==> src/rtl/multicycle_control_fsm.sv <==
// Main sequencing controller for the multi-cycle MIPS datapath.
// Moore decode per state, with mem_ready gating in FETCH/MEM_READ/MEM_WRITE and a retired-instruction counter.
module multicycle_control_fsm #(
  parameter int COUNT_W       = 32,
  parameter int FETCH_TIMEOUT = 0
) (
  input  logic               clk,
  input  logic               reset,
  input  logic [5:0]         opcode,
  input  logic               zero,
  input  logic               mem_ready,
  output logic               pc_write,
  output logic               pc_write_cond,
  output logic               i_or_d,
  output logic               mem_read,
  output logic               mem_write,
  output logic               ir_write,
  output logic               mem_to_reg,
  output logic               reg_dst,
  output logic               reg_write,
  output logic               alu_src_a,
  output logic [1:0]         alu_src_b,
  output logic               zero_ext,
  output logic [1:0]         pc_source,
  output logic [2:0]         alu_op,
  output logic [3:0]         state,
  output logic               illegal_op,
  output logic               instr_retired,
  output logic [COUNT_W-1:0] retired_count
);

  typedef enum logic [3:0] {
    S_FETCH     = 4'd0,
    S_DECODE    = 4'd1,
    S_MEM_ADDR  = 4'd2,
    S_MEM_READ  = 4'd3,
    S_MEM_WB    = 4'd4,
    S_MEM_WRITE = 4'd5,
    S_R_EXEC    = 4'd6,
    S_R_WB      = 4'd7,
    S_BRANCH    = 4'd8,
    S_JUMP      = 4'd9,
    S_I_EXEC    = 4'd10,
    S_I_WB      = 4'd11
  } state_e;

  localparam logic [5:0] OP_RTYPE = 6'b000000;
  localparam logic [5:0] OP_LW    = 6'b100011;
  localparam logic [5:0] OP_SW    = 6'b101011;
  localparam logic [5:0] OP_BEQ   = 6'b000100;
  localparam logic [5:0] OP_J     = 6'b000010;
  localparam logic [5:0] OP_ADDI  = 6'b001000;
  localparam logic [5:0] OP_ANDI  = 6'b001100;
  localparam logic [5:0] OP_ORI   = 6'b001101;
  localparam logic [5:0] OP_SLTI  = 6'b001010;

  if (FETCH_TIMEOUT != 0) begin : g_bad_timeout
    $error("FETCH_TIMEOUT is reserved and must be 0");
  end

  // Branch condition is resolved in the datapath (pc_write_cond AND zero).
  logic unused_zero;
  assign unused_zero = zero;

  state_e             state_q, state_d;
  logic [COUNT_W-1:0] count_q, count_d;

  always_ff @(posedge clk) begin
    if (reset) begin
      state_q <= S_FETCH;
      count_q <= '0;
    end else begin
      state_q <= state_d;
      count_q <= count_d;
    end
  end

  always_comb begin
    state_d       = state_q;
    pc_write      = 1'b0;
    pc_write_cond = 1'b0;
    i_or_d        = 1'b0;
    mem_read      = 1'b0;
    mem_write     = 1'b0;
    ir_write      = 1'b0;
    mem_to_reg    = 1'b0;
    reg_dst       = 1'b0;
    reg_write     = 1'b0;
    alu_src_a     = 1'b0;
    alu_src_b     = 2'b00;
    zero_ext      = 1'b0;
    pc_source     = 2'b00;
    alu_op        = 3'b000;
    illegal_op    = 1'b0;
    instr_retired = 1'b0;

    case (state_q)
      S_FETCH: begin
        mem_read  = 1'b1;
        alu_src_b = 2'b01;
        ir_write  = mem_ready;
        pc_write  = mem_ready;
        if (mem_ready) state_d = S_DECODE;
      end
      S_DECODE: begin
        alu_src_b = 2'b11;
        case (opcode)
          OP_LW, OP_SW:                      state_d = S_MEM_ADDR;
          OP_RTYPE:                          state_d = S_R_EXEC;
          OP_BEQ:                            state_d = S_BRANCH;
          OP_J:                              state_d = S_JUMP;
          OP_ADDI, OP_ANDI, OP_ORI, OP_SLTI: state_d = S_I_EXEC;
          default: begin
            illegal_op = 1'b1;
            state_d    = S_FETCH;
          end
        endcase
      end
      S_MEM_ADDR: begin
        alu_src_a = 1'b1;
        alu_src_b = 2'b10;
        state_d   = (opcode == OP_LW) ? S_MEM_READ : S_MEM_WRITE;
      end
      S_MEM_READ: begin
        mem_read = 1'b1;
        i_or_d   = 1'b1;
        if (mem_ready) state_d = S_MEM_WB;
      end
      S_MEM_WB: begin
        reg_write     = 1'b1;
        mem_to_reg    = 1'b1;
        instr_retired = 1'b1;
        state_d       = S_FETCH;
      end
      S_MEM_WRITE: begin
        i_or_d    = 1'b1;
        mem_write = 1'b1;
        if (mem_ready) begin
          instr_retired = 1'b1;
          state_d       = S_FETCH;
        end
      end
      S_R_EXEC: begin
        alu_src_a = 1'b1;
        alu_op    = 3'b010;
        state_d   = S_R_WB;
      end
      S_R_WB: begin
        reg_write     = 1'b1;
        reg_dst       = 1'b1;
        instr_retired = 1'b1;
        state_d       = S_FETCH;
      end
      S_BRANCH: begin
        alu_src_a     = 1'b1;
        alu_op        = 3'b001;
        pc_write_cond = 1'b1;
        pc_source     = 2'b01;
        instr_retired = 1'b1;
        state_d       = S_FETCH;
      end
      S_JUMP: begin
        pc_write      = 1'b1;
        pc_source     = 2'b10;
        instr_retired = 1'b1;
        state_d       = S_FETCH;
      end
      S_I_EXEC: begin
        alu_src_a = 1'b1;
        alu_src_b = 2'b10;
        case (opcode)
          OP_ANDI: begin
            alu_op   = 3'b101;
            zero_ext = 1'b1;
          end
          OP_ORI: begin
            alu_op   = 3'b011;
            zero_ext = 1'b1;
          end
          OP_SLTI: alu_op = 3'b100;
          default: alu_op = 3'b000;
        endcase
        state_d = S_I_WB;
      end
      S_I_WB: begin
        reg_write     = 1'b1;
        instr_retired = 1'b1;
        state_d       = S_FETCH;
      end
      default: state_d = S_FETCH;
    endcase

    // Reset kills all side effects and presents the FETCH select pattern.
    if (reset) begin
      state_d       = S_FETCH;
      pc_write      = 1'b0;
      pc_write_cond = 1'b0;
      i_or_d        = 1'b0;
      mem_read      = 1'b0;
      mem_write     = 1'b0;
      ir_write      = 1'b0;
      mem_to_reg    = 1'b0;
      reg_dst       = 1'b0;
      reg_write     = 1'b0;
      alu_src_a     = 1'b0;
      alu_src_b     = 2'b01;
      zero_ext      = 1'b0;
      pc_source     = 2'b00;
      alu_op        = 3'b000;
      illegal_op    = 1'b0;
      instr_retired = 1'b0;
    end

    count_d = count_q + {{(COUNT_W-1){1'b0}}, instr_retired};
  end

  assign state         = state_q;
  assign retired_count = count_q;

endmodule

==> config.mk <==
export PLATFORM = asap7
export DESIGN_NAME = multicycle_control_fsm
export DESIGN_NICKNAME = d
export VERILOG_FILES = /design/src/rtl/multicycle_control_fsm.sv
export SDC_FILE = /design/constraint.sdc
export NUM_CORES = 1
export LEC_CHECK = 0
export ABC_AREA = 1
export BUFFER_PORTS_ARGS = -buffer_cell BUFx2_ASAP7_75t_R
export CORE_UTILIZATION = 56
export CORNER = BC
export CTS_CLUSTER_SIZE = 30
export DETAILED_ROUTE_END_ITERATION = 8
export PLACE_DENSITY = 0.86
export SETUP_SLACK_MARGIN = 10.0
export SYNTH_ARGS = -nofsm -noshare
export SYNTH_HDL_FRONTEND = slang
export SYNTH_SLANG_ARGS = --single-unit
==> constraint.sdc <==
# times in ps, capacitances in fF
create_clock -name clk -period 290 [get_ports clk]
set_input_delay 58 -clock clk [delete_from_list [all_inputs] [get_ports clk]]
set_output_delay 58 -clock clk [all_outputs]
set_load 0.5 [all_outputs]
After elaboration in Yosys (flattened, before gate mapping):

Cells that the tools add are included.

* add/subtract/negate cells: 1
* multiplexer cells: 42
* equal/unequal tests: 22
* reduce and logical (&&, ||, !) cells: 13

Operators with widths (count)
* 32-bit by 1-bit adder with 32-bit output: 1
* 4-bit one-hot mux with 7 select lines: 1
* 1-bit 2-to-1 mux: 27
* 6-bit by 4-bit == test with 1-bit output (second input constant): 4
* 4-bit one-hot mux with 5 select lines: 1
* 3-bit one-hot mux with 3 select lines: 2
* 4-bit by 3-bit == test with 1-bit output (second input constant): 4
* 4-bit == test (second input constant): 4
* 6-bit == test (second input constant): 2
* 4-bit 2-to-1 mux: 3
* 2-bit OR reduction: 5
* 9-bit OR reduction: 1
* 4-bit by 2-bit == test with 1-bit output (second input constant): 2
* 4-bit OR reduction: 2
* 6-bit by 2-bit == test with 1-bit output (second input constant): 1
* 6-bit by 3-bit == test with 1-bit output (second input constant): 1
* 6-bit zero test: 1
* 3-bit 2-to-1 mux: 2
* 2-bit inequality test (second input constant): 3
* 2-bit one-hot mux with 3 select lines: 1
* 5-bit OR reduction: 1
* 4-bit by 1-bit == test with 1-bit output (second input constant): 1
* 4-bit zero test: 1
* 2-bit 2-to-1 mux: 2
* other kinds (4): 5

* register bits after elaboration: 36
* output and inout port bits: 56
* word-level logic and storage cells: 80
* input bits: 10

Longest topological paths before layout:

Gate-level depths: netlist of run 1.

* depth after elaboration: 5
* mapped depth: 10
* mapped depth without buffers: 9

Worst setup path after synthesis of run 1:

Ideal clock, no wire load.

* kind: input -> register
* from: input reset
* to: register count_q[14], in the netlist retired_count[14]
* data arrival time: 220.9 ps
* path slack: 53.7 ps
* stages: 10
* setup time: 15.4 ps
* cell sequence: BUFx6f > INVx4 > NAND2x1 > NOR2x1 > AOI21x1 > AOI21x1 > NAND3x2 > NOR2x2 > XOR2x1 > NOR2x2

* word-level cells in the longest chain between the ends: 2

RTL lines
* start: declaration: RTL line 8 `input logic reset,`
* 1-bit 2-to-1 mux: RTL line 194 `if (reset) begin`
* 32-bit by 1-bit adder with 32-bit output: RTL line 214 `count_d = count_q + {{(COUNT_W-1){1'b0}}, instr_retired};`
* end signal: assignment: RTL line 74 `count_q <= count_d;`
* end: declaration: RTL line 66 `logic [COUNT_W-1:0] count_q, count_d;`

Parallel ways exist; a longest one is shown, timed or not.
A chain may end at the register's enable or synchronous reset.

Worst setup path in the final report of run 1:

* from: register state_q[0], in the netlist state[0]
* to: output alu_op[1]

* word-level cells in the longest chain between the ends: 3
* elaborated cells between the ends (all ways): 5
* classes of those cells: 3 x eq/ne; 2 x mux

RTL lines
* start: declaration: RTL line 65 `state_e state_q, state_d;`
* start signal: assignment: RTL line 73 `state_q <= state_d;`
* 4-bit == test or 4-bit by 3-bit == test with 1-bit output (tied branches): RTL line 97 `case (state_q)`
* 3-bit one-hot mux with 3 select lines *: RTL line 97
* 3-bit 2-to-1 mux *: RTL line 194
* end: declaration: RTL line 25 `output logic [2:0] alu_op,`

Every way passes the cells marked *; elsewhere a longest branch is shown, timed or not.

==> results.toml, run 1 <==
[grt]
grt_pass1_vias = 3102
grt_max_degree = 16
grt_overflow = 0
grt_pass1_wl_um = 1330
track_usage_pct = 9.01

[die]
die_area_sq_um = 113
ios = 66
coreArea_sq_um = 71.9
fp.dieW_um = 10.6
die_h_um = 10.6
initial_core_util_pct = 58.0
std_cell_rows = 31

[clock_network]
h-tree-depth = 2
clock-sinks = 36
insertion_delay_ps = 38
tritoncts = "done"
clk_pin_slew_ps = 25
clockBufferDepth = 2
numCtsBuffers = 5
cts_root_buf = "BUFx2"

[synth]
syn_nets = 372
synth_cell_type_count = 30
synth.avg_cell_area_sq_um = 0.115
async_reset_ff_share_pct = 0
syn_area_sq_um = 41.7
synth_area_leaders = "DFFHQNx1, NOR2x1, AND3x1, NAND3x1, AOI21x1"
ys_seq_area_share_pct = 25.2
synth_cells = 362
synthFlopType = "DFFHQNx1"
ys_warn_count = 1
synthTopCellsByCount = "INVx1, NOR2x1, DFFHQNx1"
yosys.area.top_type = "DFFHQNx1"
synth_top_area_share_pct = 25.2
ys_seq_elements = 36
yosys.cell_count.top_type = "INVx1"

[final_layout]
fin_nets = 440
n_fill_cell = 411
seq_area_sq_um = 10.5
drive_gt1_share_pct = 32.0
multi_input_area_sq_um = 26.5
syn_to_final_growth_pct = 15.7
antenna_cells = 0
utilization_pct = 67.1

[placed_design]
dp_hpwl_um = 673
place_congestion = 0.564
io_buffers = 64

[run]
cap_violations = 0

[sta]
relSlewSlack_pct = 75.0
rsz0062_at_grt = "no"
finalCriticalPeriod_ps = 273
max_freq_ghz = 3.66
fin_skew_ps = 3.15
finalMaxSlewViolations = 0
hold_viol = 0
tns_ps = 0
period_share_pct = 94.1
tightest_slew_ps = 79.8
setup_violations = 0

[pwr]
powerDensity_nw_per_um2 = 10700
ir_drop_v = 0.00341
leakage_nw = 29.8

[hold_path]
min_from = "retired_count[4]"
min-delay-path-class = "reg2reg"

[run_status]
status = "finished clean"

[drt]
drt-total-wl_um = 809
drc = 0
via_count = 3156
drt_iter0_markers = 37
postRouteAntennaNets = 0
vias_per_cell = 6.40
dr.pass1.iters = 3
wl_per_cell_um = 1.64

[setup_path]
crit_required_ps = 232
endpoint_kind = "primary output"
crit_path_start_kind = "flop"
slowest_stage = "DFFHQNx2"
cp-startpoint = "state[0]"
rr_startpoint = "state[0]"
path_class = "reg2out"
slowest_delay_ps = 65
cp.arrival_ps = 215
path_cells = "INVx8, NOR2x1, AND3x1, AND2x2, AO32x1, BUFx2"
cp_max_fo = 7
## sequential cells by signal (all words and copies together) (netlist names)
signal	count
state	4
retired_count	32
## metrics by stage
| stage | cell area, sq um | hold WS, ps | total power [mW] | cells | setup WS [ps] |
|---|---|---|---|---|---|
| 2_1_floorplan | 41.7 | 35.1 | 0.393 | 362 | 53.7 |
| 3_3_place_gp | 47.6 | 36.1 | 0.417 | 485 | 26.4 |
| 3_5_place_dp | 47.6 | 36.2 | 0.419 | 485 | 22.9 |
| 4_1_cts | 48.2 | 36.8 | 0.514 | 493 | 16.7 |
| 5_1_grt | 48.2 | 38.9 | 0.528 | 493 | 11.5 |
| 6_report | 48.2 | 36.6 | 0.514 | 493 | 17.1 |
## layout make-up
type                    instances  area share [%]
clock buffers                   8            1.30
repair buffers                 69            10.6
flip-flops and latches         36            21.9
inverters                      76            7.59
multi-input cells             242            54.9
well taps                      62            3.75
## layout by cell type, fill, tap and decap left out, drive strengths merged, types with 19 or more instances in the layout
master  synthesis  final
OAI21          21     21
AND3           35     35
NOR2           56     56
AND2           19     19
AO21           20     20
NAND3          22     22
BUF             8     77
AOI21          26     26
DFFHQN         36     36
INV            76     76
## logic make-up after synthesis
group | share of synthesized area [%]
compound gates | 20.7
xor+xnor | 2.03
buf+inv | 11.3
flops | 25.2
simple gates | 40.8
## repair_timing
item	in CTS	in global routing
hold buffers	0	0
gates resized for setup	2	1
endpoints found under the setup margin	2	1
setup buffers	0	0
## worst paths after layout
check                           end  slack (ps)  depth (start not counted)
setup / recovery          alu_op[1]          17                          6
hold / removal     retired_count[4]          37                          1
setup reg to reg  retired_count[20]          39                          9
hold reg to reg    retired_count[4]          37                          1
## layer usage
layer	part of all wire [%]	vias to the layer above	global-route usage, %	wire length, um
M4	11	28	3.19	87
M1	-	1287	-	-
M2	35	1664	18.1	283
M3	51	177	19.7	412
M7	0	-	0	0
M5	3.1	0	2.45	25
M6	0	0	0	0
## worst max-delay path, delay by kind of cell, from the launching register on
kind,cells,cell delay (ps)
and+or+nand+nor,3,60
buffers and inverters,2,26
DFF,1,65
AOI/OAI and AO/OA,1,21
## where the power goes
part           leakage, nW  switching (mW)  internal, mW  total (mW)
logic                 23.3           0.102        0.0848       0.186
registers             6.05          0.0253         0.200       0.226
clock network        0.391          0.0618        0.0403       0.102
total                 29.8           0.189         0.325       0.514
(Power assumes the default switching activity.)
==> inputs of run 2 (changes only) <==
--- a/config.mk
+++ b/config.mk
@@ -11,7 +11,7 @@
 export CORNER = BC
 export CTS_CLUSTER_SIZE = 30
 export DETAILED_ROUTE_END_ITERATION = 8
-export PLACE_DENSITY = 0.86
+export PLACE_DENSITY_LB_ADDON = 0.2
 export SETUP_SLACK_MARGIN = 10.0
 export SYNTH_ARGS = -nofsm -noshare
 export SYNTH_HDL_FRONTEND = slang
==> results.toml, run 2 (same netlist as run 1, synthesis figures left out) <==
[final_layout]
final_common_cell = "BUFx2"
fin_nets = 440
mostFrequentLayoutCells = "BUFx2, INVx1, NOR2x1"
drive_gt1_share_pct = 32.0
antenna_cells = 0
instances_no_fill = 493
syn_to_final_growth_pct = 15.7
largest_reg_flops = 32

[pwr]
internal_power_mw = 0.325
swShare_pct = 36.6
powerDensity_nw_per_um2 = 10600
p_clk_share_pct = 19.8
combPwrFrac_pct = 36.7
leakage_nw = 29.8
p_switching_mw = 0.188
ir_drop_v = 0.00316
seqPwrFrac_pct = 43.5
total_power_mw = 0.513

[die]
die_h_um = 10.6
fp.dieW_um = 10.6
die_area_sq_um = 113
coreArea_sq_um = 71.9
initial_core_util_pct = 58.0
ios = 66
std_cell_rows = 31

[setup_path]
crit_path_start_kind = "flop"
endpoint_kind = "primary output"
path_common_cell = "AND3x1"
r2r_setup_slack_ps = 40
path_cells = "BUFx3, NOR2x2, AND2x2, AND3x1, AND3x1, BUFx2"
cp_max_fo = 6
path_class = "reg2out"
crit_required_ps = 232
slowest_delay_ps = 60
cp.arrival_ps = 213
slowest_stage = "DFFHQNx2"

[clock_network]
clockBufferDepth = 2
insertion_delay_ps = 38
cts_root_buf = "BUFx2"
numCtsBuffers = 5
clk_pin_slew_ps = 24
clock-sinks = 36
h-tree-depth = 2
tritoncts = "done"

[sta]
period_share_pct = 93.4
setup_violations = 0
tns_ps = 0
relSlewSlack_pct = 75.0
finalCriticalPeriod_ps = 271
tightest_slew_ps = 79.9
rsz0062_at_grt = "no"
finalMaxSlewViolations = 0
worst_slack_ps = 19.2
max_freq_ghz = 3.69
fin_skew_ps = 3.30
whs_ps = 36.3
hold_viol = 0

[run]
cap_violations = 0

[drt]
drc = 0
drt-total-wl_um = 812
postRouteAntennaNets = 0
wl_m4_um = 82
via_count = 3129
drt_iter0_markers = 60
dr_wl_m3_um = 398
dr.pass1.iters = 2
wl_m2_um = 311
vias_per_cell = 6.35
wl_per_cell_um = 1.65

[hold_path]
min-delay-path-class = "reg2reg"

[grt]
grt_pass1_wl_um = 1340
track_usage_pct = 9.10
grt_max_degree = 16
grt_overflow = 0
grt_pass1_vias = 3083

[run_status]
status = "finished clean"

[placed_design]
place_inst = 485
io_buffers = 64
dp_slack_ps = 22.1
place_congestion = 0.563
dp_hpwl_um = 664
## run 2: per-stage QoR
stage,area (sq um),util (%)
final,48.2,67.1
after global routing,48.2,67.1
after CTS,48.2,67.1
after detailed placement,47.6,66.2
after global placement,47.6,66.2
after floorplan,41.7,-
## run 2: critical path: cells and delay by family, from the launching register on
| family | cells | cell delay, ps |
|---|---|---|
| buffers and inverters | 2 | 38 |
| flip-flops | 1 | 60 |
| AND/OR/NAND/NOR | 4 | 74 |
## run 2: power by group through the flow
stage / Clock, mW / Sequential, mW / Combinational (mW)
finish: 0.102 / 0.223 / 0.188
global route: 0.108 / 0.224 / 0.197
CTS: 0.103 / 0.222 / 0.190
detailed placement: 0 / 0.229 / 0.190
global placement: 0 / 0.229 / 0.189
floorplan: 0 / 0.217 / 0.176
## run 2: repair_timing
item	4_1_cts	5_1_grt
hold buffers	0	0
pin swaps	0	0
setup buffers	0	0
resized for setup	1	2
setup endpoints to repair	1	3
## run 2: layer usage
metal	up-vias	GRT usage, %	share of wire, %
M4	28	3.81	10
M2	1671	19.5	38
M6	0	0	0
M1	1290	-	-
M3	140	18.8	49
M7	-	0	0
M5	0	1.89	2.5
## run 2: path summary, 6_finish.rpt
kind                                       start                end  depth (start not counted)
worst max register to register          state[0]  retired_count[20]                          9
worst min register to register  retired_count[4]   retired_count[4]                          1
worst min-delay path            retired_count[4]   retired_count[4]                          1
worst max-delay path                    state[0]         illegal_op                          6
## run 2: cell type report
cell class                 instances  area (sq um)
fill                             442          23.6
timing repair buffer              69          5.10
tap                               62          1.81
multi-input combinational        242          26.5
clock buffer                       8         0.627
inverter                          76          3.66
sequential                        36          10.5
